[config.mk]
export PLATFORM = ihp-sg13g2
export DESIGN_NAME = psw_unit
export DESIGN_NICKNAME = d
export VERILOG_FILES = /design/src/rtl/xm23_psw_pkg.sv /design/src/rtl/psw_lifo.sv /design/src/rtl/psw_unit.sv
export SDC_FILE = /design/constraint.sdc
export NUM_CORES = 1
export LEC_CHECK = 0
export BUFFER_PORTS_ARGS = -buffer_cell sg13g2_buf_4
export CORE_AREA = 18 18 141 144
export DETAILED_ROUTE_END_ITERATION = 8
export DIE_AREA = 0 0 159 162
export GPL_TIMING_DRIVEN = 0
export PLACE_DENSITY = 0.82
export SLEW_MARGIN = 20
export SYNTH_ARGS = -nofsm -noshare
export SYNTH_HDL_FRONTEND = slang
export SYNTH_SLANG_ARGS = --single-unit
[constraint.sdc]
create_clock -name clk -period 2.1 [get_ports clk]
set_input_delay 0.42 -clock clk [delete_from_list [all_inputs] [get_ports clk]]
set_output_delay 0.42 -clock clk [all_outputs]
set_load 0.01 [all_outputs]
[src/rtl/xm23_psw_pkg.sv]
// rtl/xm23_psw_pkg.sv - PSW field layout, reserved-bit mask and helpers shared by the PSW unit
package xm23_psw_pkg;

  localparam int PSW_C   = 0;
  localparam int PSW_Z   = 1;
  localparam int PSW_N   = 2;
  localparam int PSW_SLP = 3;
  localparam int PSW_V   = 4;
  localparam int PSW_FLT = 8;

  localparam int CUR_PRI_LO  = 5;
  localparam int CUR_PRI_HI  = 7;
  localparam int PREV_PRI_LO = 13;
  localparam int PREV_PRI_HI = 15;

  localparam logic [15:0] PSW_RSVD_MASK = 16'h1E00;

  typedef struct packed {
    logic [2:0] prev_pri;
    logic [3:0] rsvd;
    logic       flt;
    logic [2:0] cur_pri;
    logic       v;
    logic       slp;
    logic       n;
    logic       z;
    logic       c;
  } psw_t;

  function automatic logic [15:0] psw_clean(input logic [15:0] v);
    return v & ~PSW_RSVD_MASK;
  endfunction

endpackage

[src/rtl/psw_lifo.sv]
// rtl/psw_lifo.sv - saved-PSW stack for exception nesting; pointer saturates at 0 and DEPTH
module psw_lifo #(
  parameter int DEPTH = 4
) (
  input  logic        clk,
  input  logic        rst,
  input  logic        push_i,
  input  logic        pop_i,
  input  logic [15:0] data_i,
  output logic [15:0] top_o,
  output logic        full_o,
  output logic        empty_o
);

  localparam int IW = $clog2(DEPTH);
  localparam int PW = IW + 1;

  logic [15:0]   mem_q [DEPTH];
  logic [PW-1:0] ptr_q, ptr_d;
  logic [IW-1:0] top_idx;

  assign full_o  = (ptr_q == PW'(DEPTH));
  assign empty_o = (ptr_q == '0);
  assign top_idx = IW'(ptr_q - PW'(1));
  assign top_o   = mem_q[top_idx];

  always_comb begin
    ptr_d = ptr_q;
    if (push_i && !full_o)
      ptr_d = ptr_q + PW'(1);
    else if (pop_i && !empty_o)
      ptr_d = ptr_q - PW'(1);
  end

  always_ff @(posedge clk) begin
    if (rst)
      ptr_q <= '0;
    else
      ptr_q <= ptr_d;
  end

  // Entries need no reset: a cleared pointer makes every stale slot unreachable.
  always_ff @(posedge clk) begin
    if (!rst && push_i && !full_o)
      mem_q[ptr_q[IW-1:0]] <= data_i;
  end

endmodule

[src/rtl/psw_unit.sv]
// rtl/psw_unit.sv - architectural PSW with ALU merge, explicit write and exception LIFO; PSW_BYPASS_EN forwards next-PSW
module psw_unit
  import xm23_psw_pkg::*;
#(
  parameter int          STACK_DEPTH = 4,
  parameter logic [15:0] RESET_PSW   = 16'h00E0
) (
  input  logic        clk,
  input  logic        rst,
  input  logic        alu_valid,
  input  logic [15:0] alu_psw,
  input  logic [15:0] alu_msk,
  input  logic        wr_en,
  input  logic [15:0] wr_data,
  input  logic        exc_entry,
  input  logic [15:0] exc_psw,
  input  logic        exc_return,
  output logic [15:0] psw,
  output logic [15:0] psw_fwd,
  output logic        flag_c,
  output logic        flag_z,
  output logic        flag_n,
  output logic        flag_v,
  output logic        stack_full,
  output logic        stack_empty,
  output logic [1:0]  stack_err
);

  logic [15:0] psw_q, psw_d;
  logic        ovf_q, ovf_d;
  logic        unf_q, unf_d;
  logic        push, pop;
  logic [15:0] lifo_top;
  psw_t        entry_psw;

  psw_lifo #(.DEPTH(STACK_DEPTH)) u_lifo (
    .clk     (clk),
    .rst     (rst),
    .push_i  (push),
    .pop_i   (pop),
    .data_i  (psw_q),
    .top_o   (lifo_top),
    .full_o  (stack_full),
    .empty_o (stack_empty)
  );

  // Exception entry records the interrupted priority in PREV_PRI.
  always_comb begin
    entry_psw          = psw_t'(exc_psw);
    entry_psw.prev_pri = psw_q[CUR_PRI_HI:CUR_PRI_LO];
    entry_psw.rsvd     = '0;
  end

  always_comb begin
    psw_d = psw_q;
    ovf_d = ovf_q;
    unf_d = unf_q;
    push  = 1'b0;
    pop   = 1'b0;
    if (exc_entry) begin
      psw_d = entry_psw;
      push  = !stack_full;
      if (stack_full)
        ovf_d = 1'b1;
    end else if (exc_return) begin
      if (stack_empty)
        unf_d = 1'b1;
      else begin
        pop   = 1'b1;
        psw_d = lifo_top;
      end
    end else if (wr_en) begin
      psw_d = psw_clean(wr_data);
    end else if (alu_valid) begin
      psw_d = psw_clean((psw_q & ~alu_msk) | (alu_psw & alu_msk));
    end
  end

  always_ff @(posedge clk) begin
    if (rst) begin
      psw_q <= psw_clean(RESET_PSW);
      ovf_q <= 1'b0;
      unf_q <= 1'b0;
    end else begin
      psw_q <= psw_d;
      ovf_q <= ovf_d;
      unf_q <= unf_d;
    end
  end

  assign psw       = psw_q;
  assign flag_c    = psw_q[PSW_C];
  assign flag_z    = psw_q[PSW_Z];
  assign flag_n    = psw_q[PSW_N];
  assign flag_v    = psw_q[PSW_V];
  assign stack_err = {unf_q, ovf_q};

`ifdef PSW_BYPASS_EN
  assign psw_fwd = psw_d;
`else
  assign psw_fwd = psw_q;
`endif

endmodule

# Yosys cells after proc, flatten, opt, wreduce, memory -nomap -nowiden
# Memory sizes are Yosys's and may differ from the RTL's.
# Index checks and enable logic that the tools add are counted.
[totals]
in_bits = 70
n_memories = 1
ram_bits = 64
ff_bits = 21
out_inout_bits = 40
[op_classes]
bitwise = 5
eq_ne = 3
addsub = 2
n_reduce_logical = 16
mux = 13
[mem_list]
columns = ["memory", "depth", "word_bits", "rd", "rd_ports_with_merged_regs", "write_ports", "line_no", "text"]
rows = [
  ["u_lifo.mem_q", 4, 16, 1, 0, 1, "psw_lifo.sv:18", "logic [15:0] mem_q [DEPTH];"],
]
[ops]
columns = ["cell", "count"]
rows = [
  ["$mux 16", 5],
  ["$and 16x16->16", 2],
  ["$not 16->16", 1],
  ["$or 16x16->16", 1],
  ["$mux 1", 6],
  ["$mux 3", 2],
  ["$reduce_and 2->1", 3],
  ["$logic_and 1x1->1", 4],
  ["$reduce_bool 4->1", 1],
  ["$add 3x1->3 const B", 1],
  ["$eq 3x3->1 const B", 1],
  ["$logic_not 1->1", 3],
  ["$logic_not 3->1", 1],
  ["$ne 3x3->1 const B", 1],
  ["$reduce_and 3->1", 1],
  ["$reduce_bool 3->1", 1],
  ["$sub 3x1->3 const B", 1],
  ["$ne 2x2->1 const B", 1],
  ["$reduce_bool 2->1", 1],
  ["$reduce_or 2->1", 1],
  ["$not 1->1", 1],
]

# Logic depth before layout (Yosys ltp)
# Gate-level depths: netlist of run 1.
[depth]
ltp_word = 7
ltp_mapped = 7
ltp_nobuf = 4

# Hierarchy
# A second synthesis of run 1 with hierarchy kept.
[unflattened]
hier_cells = 338
hier_area_um2 = 7963.3
[modules_own_cells]
columns = ["mod", "instances", "seq_area_each_um2", "cells_each", "area_per_inst_um2"]
rows = [
  ["psw_lifo", 1, 3282.2, 185, 5521.2],
  ["psw_unit", 1, 881.8, 153, 2442.0],
]

# Least setup slack after synthesis of run 1
# Ideal clock, no wire load.
[synth_path]
kind = "input -> register"
from = "in exc_return"
to = "reg psw_q[0], in the netlist psw[0]"
setup_slack_ns = 0.889
setup_ns = 0.129
t_arrival_ns = 1.082
path_stages = 7
path_cell_list = "buf_4 nor3_1 a21o_2 buf_8 or3_2 buf_8 o21ai_1"
[synth_via]
elab_chain_cells = 2
elab_cells_between_ends = 5
classes_between = "1 x eq/ne; 2 x mux; 2 x reduce/logical"
[synth_lines]
columns = ["item", "line_no", "text"]
rows = [
  ["from (decl)", "psw_unit.sv:17", "input logic exc_return,"],
  ["$ne 3x3->1 (no source line) (tied with other cells)", "n/a", ""],
  ["$reduce_and 2->1 (no source line) / $mux 16 (equally long branches)", "n/a", ""],
  ["to (signal assigned)", "psw_unit.sv:81", "psw_q <= psw_clean(RESET_PSW);"],
  ["to (signal assigned)", "psw_unit.sv:85", "psw_q <= psw_d;"],
  ["to (decl)", "psw_unit.sv:29", "logic [15:0] psw_q, psw_d;"],
]
# Parallel ways exist; a longest one is shown, timed or not.
# A chain may end at the register's enable or synchronous reset.

# Final worst setup path of run 1
[layout_path]
from = "reg u_lifo.ptr_q[1]"
to = "out stack_full"
[layout_via]
elab_chain_cells = 1
[layout_lines]
columns = ["item", "line_no", "text"]
rows = [
  ["from (decl)", "psw_lifo.sv:19", "logic [PW-1:0] ptr_q, ptr_d;"],
  ["from (signal assigned)", "psw_lifo.sv:39", "ptr_q <= ptr_d;"],
  ["$eq 3x3->1", "psw_lifo.sv:22", "assign full_o = (ptr_q == PW'(DEPTH));"],
  ["to (decl)", "psw_unit.sv:24", "output logic stack_full,"],
]
# Every way passes these cells.

==> impl_metrics.py, run 1 <==
metrics = {
    "placed_design": {
        "dpl-instance-area_um2": 10300,
        "dp_hpwl_um": 14700,
        "place_congestion": 0.551,
        "portBuffers": 88,
        "post-place-ws_ns": 0.393,
    },
    "die": {
        "row_count": 33,
        "ioPinCount": 110,
        "die-area_um2": 25800,
        "die_h_um": 162,
        "num_tap_cells": 0,
        "die_x_um": 159,
        "initial_core_util_pct": 53.9,
        "core_um2": 15300,
    },
    "pwr": {
        "power_w": 0.00420,
        "sw_frac_of_total_pct": 18.7,
        "combinationalPowerShare_pct": 14.6,
        "p_seq_share_pct": 61.3,
        "p_int_w": 0.00342,
        "vdd_drop_max_uv": 12200,
        "static-leakage-power_nw": 369,
        "cellPowerDensity_nw_per_um2": 391,
        "p_clk_share_pct": 24.2,
        "p_switching_w": 0.000785,
    },
    "critical_path": {
        "cp_cell_sequence": "buf_8 > buf_8 > buf_1 > nor2b_1 > nor2b_1 > buf_4",
        "startpoint_type": "flop",
        "cp_slowest_cell": "dfrbpq_1",
        "cp_num_buf_inv": 4,
        "end_kind": "output pin",
        "cp_max_fo": 8,
        "critPathKind": "reg2out",
        "cp.arrival_ns": 1.28,
        "max_stage_delay_ns": 0.18,
        "cp_top_family": "buffers and inverters",
        "required_ns": 1.68,
    },
    "drt": {
        "wirelength_um": 18800,
        "wl_metal4_um": 1250,
        "post-route-drc-count": 0,
        "vias": 3778,
        "via_per_inst": 5.80,
        "first_pass_iters": 4,
        "wl_per_cell_um": 28.9,
        "final_antenna_net_count": 0,
        "top_layer": "Metal5",
        "drt_iter0_drc": 262,
        "route.layer.metal2.wl_um": 9650,
        "wl_metal3_um": 7750,
    },
    "synth": {
        "postSynthAreaPerCell_um2": 19.4,
        "synth_area_leaders": "dfrbpq_1 51%, mux2_1 18%, nand2_1 3.9%, o21ai_1 3.6%, buf_1 3.2%",
        "synth_top_area_share_pct": 50.6,
        "ys_seq_area_share_pct": 50.6,
        "synthFlopType": "dfrbpq_1",
        "synth_cell_types": 30,
        "ys_ff_latch": 85,
        "yosys_warnings": 1,
        "netlist_area_um2": 8230,
        "syn_inst": 425,
        "synth_top_area_cell": "dfrbpq_1",
    },
    "global_route": {
        "grt_max_degree": 17,
        "grt-ovfl-total": 0,
        "grt.total_usage_pct": 10.1,
        "grt_pass1_vias": 3858,
        "antenna_found_initial": 0,
        "grt_pass1_wl_um": 28700,
    },
    "timing": {
        "hold_viol_final": 0,
        "fin_ws_ns": 0.405,
        "drv_fanout": 1,
        "fin_worst_skew_ns": 0.00408,
        "tightestPinTransition_ns": 0.318,
        "setup-violations-final": 0,
        "tns_ns": 0,
        "min_period_ns": 1.70,
        "slew_headroom_pct": 87.3,
        "finalCritPeriodShare_pct": 80.7,
        "fmax_ghz": 0.590,
        "rsz0062_at_grt": "false",
        "maxSlewViolCount": 0,
    },
    "outcome": {
        "status": "finished, violations left",
        "violations": "fanout limit",
    },
    "cells_and_area": {
        "syn_to_final_growth_pct": 30.7,
        "drive_above_1_share_pct": 20.6,
        "n_antenna_cell": 0,
        "final_area_um2": 10800,
        "fillers": 669,
        "nets": 712,
        "fin_util_pct": 70.5,
    },
    "clocking": {
        "clk_latency_ns": 0.34,
        "numCtsBuffers": 17,
        "post-cts-setup-buffers": 0,
        "cts_tree": "built",
        "clk_pin_slew_ns": 0.03,
        "cts_hold_buf": 0,
        "htreeDepth": 4,
        "cts.sinks": 85,
        "clock-root-buffer": "buf_4",
        "postCtsResizedCells": 0,
        "max-clock-path-buffers": 2,
    },
    "flow_run": {
        "cap_violations": 0,
    },
    "min_path": {
        "hold_class": "reg2reg",
    },
}
==> area by class of cell <==
cell class	count	area, µm²	share of cell area (%)
Sequential cell	85	4160	38.7
Multi-Input combinational cell	269	3330	31.0
Timing Repair Buffer	114	1470	13.6
Buffer	60	673	6.26
Tie cell	85	617	5.73
Clock buffer	17	392	3.64
Clock inverter	11	59.9	0.556
Inverter	10	56.2	0.523
==> metrics by stage <==
| step | hold WS, ns | cells |
|---|---|---|
| 5_1_grt | 0.287 | 651 |
| 2_1_floorplan | 0.260 | 509 |
| 3_5_place_dp | 0.276 | 623 |
| 6_report | 0.282 | 651 |
| 4_1_cts | 0.278 | 651 |
| 3_3_place_gp | 0.271 | 597 |
==> routing by layer <==
metal   global-route usage, %  vias to the layer above
Metal3                   14.6                      159
Metal4                  0.376                        8
Metal1                      -                     1912
Metal5                      0                        -
Metal2                   27.4                     1699
==> worst reg2reg max path: stages, from the launching register on <==
cell and delay [ns]:
dfrbpq_1 0.21, buf_16 0.09, nor3_2 0.18, a21o_2 0.17
buf_8 0.07, buf_1 0.21, or3_2 0.17, buf_8 0.07
buf_1 0.21, o21ai_1 0.13
==> layout by cell type (no fill, tap or decap), types with 4 or more instances in the layout <==
cell      Yosys  final
a21oi_1      27     27
a221oi_1     15     15
a22oi_1       4      4
buf_1        36     62
buf_2         9      9
buf_4         5     94
buf_8         9     25
dfrbpq_1     85     85
inv_1         9     20
mux2_1       83     83
mux4_1        4      4
nand2_1      44     44
nand2b_1     13     13
nor2_1       16     16
nor2b_1       6      6
nor3_1       14     14
o21ai_1      33     33
tiehi         1     85
==> synthesized netlist by cell type, types with 4 or more instances <==
cell      count
a21oi_1      27
a221oi_1     15
a22oi_1       4
buf_1        36
buf_2         9
buf_4         5
buf_8         9
dfrbpq_1     85
inv_1         9
mux2_1       83
mux4_1        4
nand2_1      44
nand2b_1     13
nor2_1       16
nor2b_1       6
nor3_1       14
o21ai_1      33
==> path summary, 6_finish.rpt <==
check | start | end | slack (ns) | cells after the start
max | u_lifo.ptr_q[1]$_SDFFE_PP0P_ | stack_full | 0.40 | 6
min | ovf_q$_SDFFE_PP0P_ | ovf_q$_SDFFE_PP0P_ | 0.28 | 2
max reg2reg | u_lifo.ptr_q[0]$_SDFFE_PP0P_ | psw[4]$_SDFFE_PP0P_ | 0.45 | 9
min reg2reg | ovf_q$_SDFFE_PP0P_ | ovf_q$_SDFFE_PP0P_ | 0.28 | 2
==> state kept, by name, summed over array words and instances, names as in the netlist <==
| signal | cells |
|---|---|
| psw | 16 |
| unf_q | 1 |
| ovf_q | 1 |
| u_lifo.ptr_q | 3 |
| u_lifo.mem_q | 64 |
==> power groups by stage <==
stage                     sequential, W  clock, W  combinational (W)
after global routing            0.00259   0.00109           0.000664
after global placement          0.00259         0           0.000565
after floorplan                 0.00257         0           0.000384
after detailed placement        0.00260         0           0.000601
final                           0.00258   0.00102           0.000612
after CTS                       0.00258   0.00103           0.000607
==> cells by family (layout without fill, tap and decap cells) <==
group,count (synthesis),in the layout,synth area share (%)
flip-flops,85,85,50.6
AND/OR/NAND/NOR,101,101,10.2
multiplexers,87,87,20.1
XOR/XNOR,1,1,0.176
AO/OA/AOI/OAI,80,80,9.96
other,1,85,0.0882
buffers and inverters,70,212,8.86
Power figures use the tool's default switching activity.
==> run 2: changes to the inputs <==
- CORE_AREA: 18 18 141 144 -> 18 18 142 145
- DIE_AREA: 0 0 159 162 -> 0 0 160 163
- PLACE_DENSITY: 0.82 -> 0.81
- clock period: 2.1 -> 1.7 ns (I/O delays scaled with it)
==> run 2 against run 1 <==
Sequential power is 23% higher. Total power is 24% higher. The run still ends with fanout limit unresolved. Die area is 1.3% higher. Largest cell class unchanged. Setup slack worse by 0.30 ns. Via count is 1.1% lower.
==> impl_metrics.py, run 2 (synthesis results as in run 1) <==
metrics = {
    "outcome": {
        "status": "finished, violations left",
        "violations": "fanout limit",
    },
    "timing": {
        "rsz0062_at_grt": "false",
        "fmax_ghz": 0.628,
        "hold_viol_final": 0,
        "tns_ns": 0,
        "slew_headroom_pct": 86.5,
        "min_period_ns": 1.59,
        "finalCritPeriodShare_pct": 93.7,
        "drv_fanout": 1,
        "hold_slack_ns": 0.201,
        "fin_worst_skew_ns": 0.00423,
        "maxSlewViolCount": 0,
        "setup-violations-final": 0,
        "tightestPinTransition_ns": 0.337,
    },
    "drt": {
        "first_pass_iters": 4,
        "final_antenna_net_count": 0,
        "wl_metal4_um": 1130,
        "vias": 3736,
        "wl_per_cell_um": 28.7,
        "wirelength_um": 18700,
        "wl_metal3_um": 7580,
        "route.layer.metal2.wl_um": 9900,
        "drt_iter0_drc": 208,
        "post-route-drc-count": 0,
        "via_per_inst": 5.74,
    },
    "die": {
        "die_h_um": 163,
        "die-area_um2": 26100,
        "initial_core_util_pct": 53.5,
        "row_count": 33,
        "ioPinCount": 110,
        "die_x_um": 160,
        "core_um2": 15400,
        "num_tap_cells": 0,
    },
    "clocking": {
        "cts_tree": "built",
        "clock-root-buffer": "buf_4",
        "max-clock-path-buffers": 2,
        "cts_hold_buf": 0,
        "postCtsResizedCells": 0,
        "numCtsBuffers": 17,
        "clk_pin_slew_ns": 0.04,
        "htreeDepth": 4,
        "cts.sinks": 85,
        "clk_latency_ns": 0.34,
        "post-cts-setup-buffers": 0,
    },
    "global_route": {
        "grt_max_degree": 17,
        "antenna_found_initial": 0,
        "grt_pass1_vias": 3751,
        "grt_pass1_wl_um": 28300,
        "grt-ovfl-total": 0,
        "grt.total_usage_pct": 9.97,
    },
    "pwr": {
        "vdd_drop_max_uv": 12800,
        "power_w": 0.00520,
        "cellPowerDensity_nw_per_um2": 483,
        "static-leakage-power_nw": 365,
    },
    "min_path": {
        "hold_class": "in2reg",
        "min_path_cells": 3,
    },
    "cells_and_area": {
        "most-common-layout-cells": "94 x buf_4, 85 x dfrbpq_1, 85 x tiehi",
        "n_antenna_cell": 0,
        "drive_above_1_share_pct": 21.2,
        "largest_reg_flops": 64,
        "fin_util_pct": 70.0,
        "fillers": 721,
        "nets": 712,
        "final_common_cell": "buf_4",
        "syn_to_final_growth_pct": 30.8,
    },
    "critical_path": {
        "cp_max_fo": 8,
        "required_ns": 1.90,
        "rr_worst_depth": 8,
        "critPathKind": "reg2reg",
        "end_kind": "flop",
        "startpoint_type": "flop",
        "cp.arrival_ns": 1.79,
    },
    "flow_run": {
        "cap_violations": 0,
    },
    "placed_design": {
        "place_congestion": 0.547,
        "portBuffers": 88,
        "dp_hpwl_um": 14400,
    },
}
-- run 2: power breakdown --
group          internal [W]  switching [W]  total (W)
clock              0.000730       0.000539    0.00127
combinational      0.000423       0.000331   0.000754
sequential          0.00307       0.000109    0.00318
-- run 2: cell type report --
class / instances / area, µm² / share of cell area [%]
Buffer: 60 / 673 / 6.25
Multi-Input combinational cell: 269 / 3330 / 31.0
Clock inverter: 11 / 59.9 / 0.556
Timing Repair Buffer: 114 / 1470 / 13.7
Tie cell: 85 / 617 / 5.73
Sequential cell: 85 / 4160 / 38.7
Clock buffer: 17 / 392 / 3.64
Inverter: 10 / 56.2 / 0.522
-- run 2: stage by stage --
| stage | cells | instance area, µm² | worst slack, ns |
|---|---|---|---|
| 2_1_floorplan | 509 | 8840 | 0.569 |
| 3_3_place_gp | 597 | 10100 | 0.281 |
| 3_5_place_dp | 623 | 10300 | 0.0737 |
| 4_1_cts | 651 | 10800 | 0.0165 |
| 5_1_grt | 651 | 10800 | 0.00635 |
| 6_report | 651 | 10800 | 0.107 |
-- run 2: layer usage --
layer   up-vias  track usage [%]  share of wire (%)
Metal5        -                0               0.30
Metal4        6            0.391                6.1
Metal3      168             14.1                 41
Metal2     1661             27.2                 53
Metal1     1901                -                  -
-- run 2: worst paths after layout --
check                          startpoint                            to  slack, ns
min                            exc_return  u_lifo.ptr_q[0]$_SDFFE_PP0P_       0.20
max          u_lifo.ptr_q[1]$_SDFFE_PP0P_           psw[4]$_SDFFE_PP0P_       0.11
max reg2reg  u_lifo.ptr_q[1]$_SDFFE_PP0P_           psw[4]$_SDFFE_PP0P_       0.11
min reg2reg            ovf_q$_SDFFE_PP0P_            ovf_q$_SDFFE_PP0P_       0.29
-- run 2: worst max-delay path, stage by stage (launching register included) --
cell and delay [ns]:
dfrbpq_1 0.19, buf_8 0.08, buf_8 0.07, buf_1 0.21, buf_2 0.18, buf_2 0.17
mux2_1 0.20, a221oi_1 0.20, o21ai_1 0.13
==> run 3: changes to the inputs <==
- CELL_PAD_IN_SITES_DETAIL_PLACEMENT: not set -> 1
- CELL_PAD_IN_SITES_GLOBAL_PLACEMENT: not set -> 2
- CORE_AREA: 18 18 142 145 -> 18 18 169 172
- DIE_AREA: 0 0 160 163 -> 0 0 187 190
- PLACE_DENSITY: 0.81 -> not set
- PLACE_DENSITY_LB_ADDON: not set -> 0.1
==> run 3 against run 2 <==
The flow still finishes with violations (fanout limit). Register-to-register slack is essentially flat. Global-route usage down 1.5 points. Critical path depth unchanged. Maximum frequency up 0.18%. Worst hold slack improved by 0.074 ns. Core utilization is 21 points lower. Largest cell class unchanged.
==> impl_metrics.py, run 3 (synthesis results as in run 1) <==
metrics = {
    "placed_design": {
        "dp_hpwl_um": 16600,
        "dpl-instance-area_um2": 10300,
        "portBuffers": 88,
        "place_congestion": 0.518,
        "post-place-ws_ns": -0.00935,
    },
    "critical_path": {
        "cp_top_family": "buffers and inverters",
        "cp_max_fo": 8,
        "cp_num_buf_inv": 5,
        "cp.arrival_ns": 1.77,
        "required_ns": 1.88,
        "max_stage_delay_ns": 0.25,
        "cp_cell_sequence": "buf_8 > buf_8 > buf_1 > buf_2 > buf_1 > mux2_1 > a221oi_1 > o21ai_1",
        "cp_slowest_cell": "buf_1",
        "critPathKind": "reg2reg",
        "end_kind": "flop",
        "startpoint_type": "flop",
    },
    "pwr": {
        "static-leakage-power_nw": 751,
        "p_switching_w": 0.00113,
        "vdd_drop_max_uv": 10800,
        "combinationalPowerShare_pct": 12.7,
        "p_int_w": 0.00493,
        "p_clk_share_pct": 34.7,
        "sw_frac_of_total_pct": 18.7,
        "cellPowerDensity_nw_per_um2": 545,
        "p_seq_share_pct": 52.6,
    },
    "drt": {
        "wl_per_cell_um": 33.5,
        "drt_iter0_drc": 132,
        "vias": 3582,
        "first_pass_iters": 4,
        "post-route-drc-count": 0,
        "via_per_inst": 5.50,
        "final_antenna_net_count": 0,
        "wirelength_um": 21800,
    },
    "die": {
        "row_count": 40,
        "ioPinCount": 110,
        "die_h_um": 190,
        "initial_core_util_pct": 36.1,
        "num_tap_cells": 0,
        "die_x_um": 187,
        "core_um2": 22800,
        "die-area_um2": 35500,
    },
    "clocking": {
        "max-clock-path-buffers": 2,
        "clk_pin_slew_ns": 0.03,
        "cts.sinks": 85,
        "clock-root-buffer": "buf_8",
        "cts_tree": "built",
        "htreeDepth": 4,
        "clk_latency_ns": 0.30,
        "post-cts-setup-buffers": 0,
        "cts_hold_buf": 0,
        "numCtsBuffers": 17,
    },
    "timing": {
        "drv_fanout": 1,
        "maxSlewViolCount": 0,
        "fin_worst_skew_ns": 0.00391,
        "fmax_ghz": 0.629,
        "finalCritPeriodShare_pct": 93.5,
        "min_period_ns": 1.59,
        "tightestPinTransition_ns": 0.382,
        "slew_headroom_pct": 84.8,
        "rsz0062_at_grt": "false",
        "fin_ws_ns": 0.110,
        "hold_viol_final": 0,
        "setup-violations-final": 0,
    },
    "cells_and_area": {
        "final_area_um2": 11100,
        "syn_to_final_growth_pct": 35.2,
        "n_antenna_cell": 0,
        "fillers": 1524,
        "fin_util_pct": 48.8,
        "most-common-layout-cells": "93 x buf_4, 85 x dfrbpq_1, 85 x tiehi",
        "largest_reg_flops": 64,
        "nets": 712,
        "final_common_cell": "buf_4",
        "drive_above_1_share_pct": 21.4,
    },
    "min_path": {
        "hold_class": "in2reg",
    },
    "global_route": {
        "grt-ovfl-total": 0,
        "grt_max_degree": 17,
        "grt_pass1_wl_um": 32000,
        "grt.total_usage_pct": 8.48,
        "grt_pass1_vias": 3938,
        "antenna_found_initial": 0,
    },
    "outcome": {
        "violations": "fanout limit",
        "status": "finished, violations left",
    },
    "flow_run": {
        "cap_violations": 0,
    },
}
==> run 3: changes by cell type in the layout (fill, tap and decap cells not counted) <==
cell | before | now
buf_16 | 1 | 17
buf_8 | 25 | 10
buf_1 | 59 | 58
buf_4 | 94 | 93
buf_2 | 12 | 13
==> run 3: final cells by class <==
| class | instances | area [µm²] | share of cell area, % |
|---|---|---|---|
| flip-flops and latches | 85 | 4160 | 37.4 |
| multi-input cells | 269 | 3330 | 30.0 |
| repair buffers | 114 | 1470 | 13.2 |
| clock buffers | 17 | 749 | 6.73 |
| plain buffers | 60 | 673 | 6.05 |
| tie cells | 85 | 617 | 5.54 |
| clock inverters | 11 | 59.9 | 0.538 |
| inverters | 10 | 56.2 | 0.505 |
==> run 3: worst reg2reg max path, delay by kind of cell (launching register included) <==
family | cells | stage delay [ns]
flip-flops | 1 | 0.19
AO/OA/AOI/OAI | 2 | 0.22
buffers and inverters | 5 | 0.84
multiplexers | 1 | 0.23
==> run 3: stage by stage <==
stage               instances  power, W  TNS (ns)  hold slack [ns]
finish                    651   0.00606         0            0.275
global route              651   0.00627         0            0.262
CTS                       651   0.00610         0            0.251
detailed placement        623   0.00397  -0.00935            0.276
global placement          597   0.00393         0            0.271
floorplan                 509   0.00365         0            0.260
==> run 3: worst paths after layout <==
check / startpoint / to / slack [ns] / cells after the start
worst max register to register: u_lifo.ptr_q[1]$_SDFFE_PP0P_ / psw[6]$_SDFFE_PP1P_ / 0.11 / 8
worst max-delay path: u_lifo.ptr_q[1]$_SDFFE_PP0P_ / psw[6]$_SDFFE_PP1P_ / 0.11 / 8
worst min-delay path: exc_return / u_lifo.ptr_q[0]$_SDFFE_PP0P_ / 0.27 / 3
worst min register to register: u_lifo.mem_q[1][3]$_DFFE_PP_ / u_lifo.mem_q[1][3]$_DFFE_PP_ / 0.27 / 2
==> run 3: power groups by stage <==
| stage | clock network [W] | logic, W | registers (W) |
|---|---|---|---|
| CTS | 0.00214 | 0.000773 | 0.00319 |
| finish | 0.00210 | 0.000772 | 0.00319 |
| global route | 0.00222 | 0.000843 | 0.00321 |
| floorplan | 0 | 0.000474 | 0.00317 |
| detailed placement | 0 | 0.000765 | 0.00321 |
| global placement | 0 | 0.000724 | 0.00320 |
==> run 3: per-layer routing <==
metal | routed length (µm) | GRT usage [%] | up-vias
Metal3 | 10100 | 14.0 | 47
Metal4 | 362 | 0.197 | 2
Metal5 | 9 | 0 | -
Metal1 | - | - | 1900
Metal2 | 11400 | 20.4 | 1633
==> run 3: timing repair <==
action | 4_1_cts | 5_1_grt
setup endpoints to repair | 6 | 4
resized for setup | 3 | 2
endpoints found under the hold margin | 0 | 0
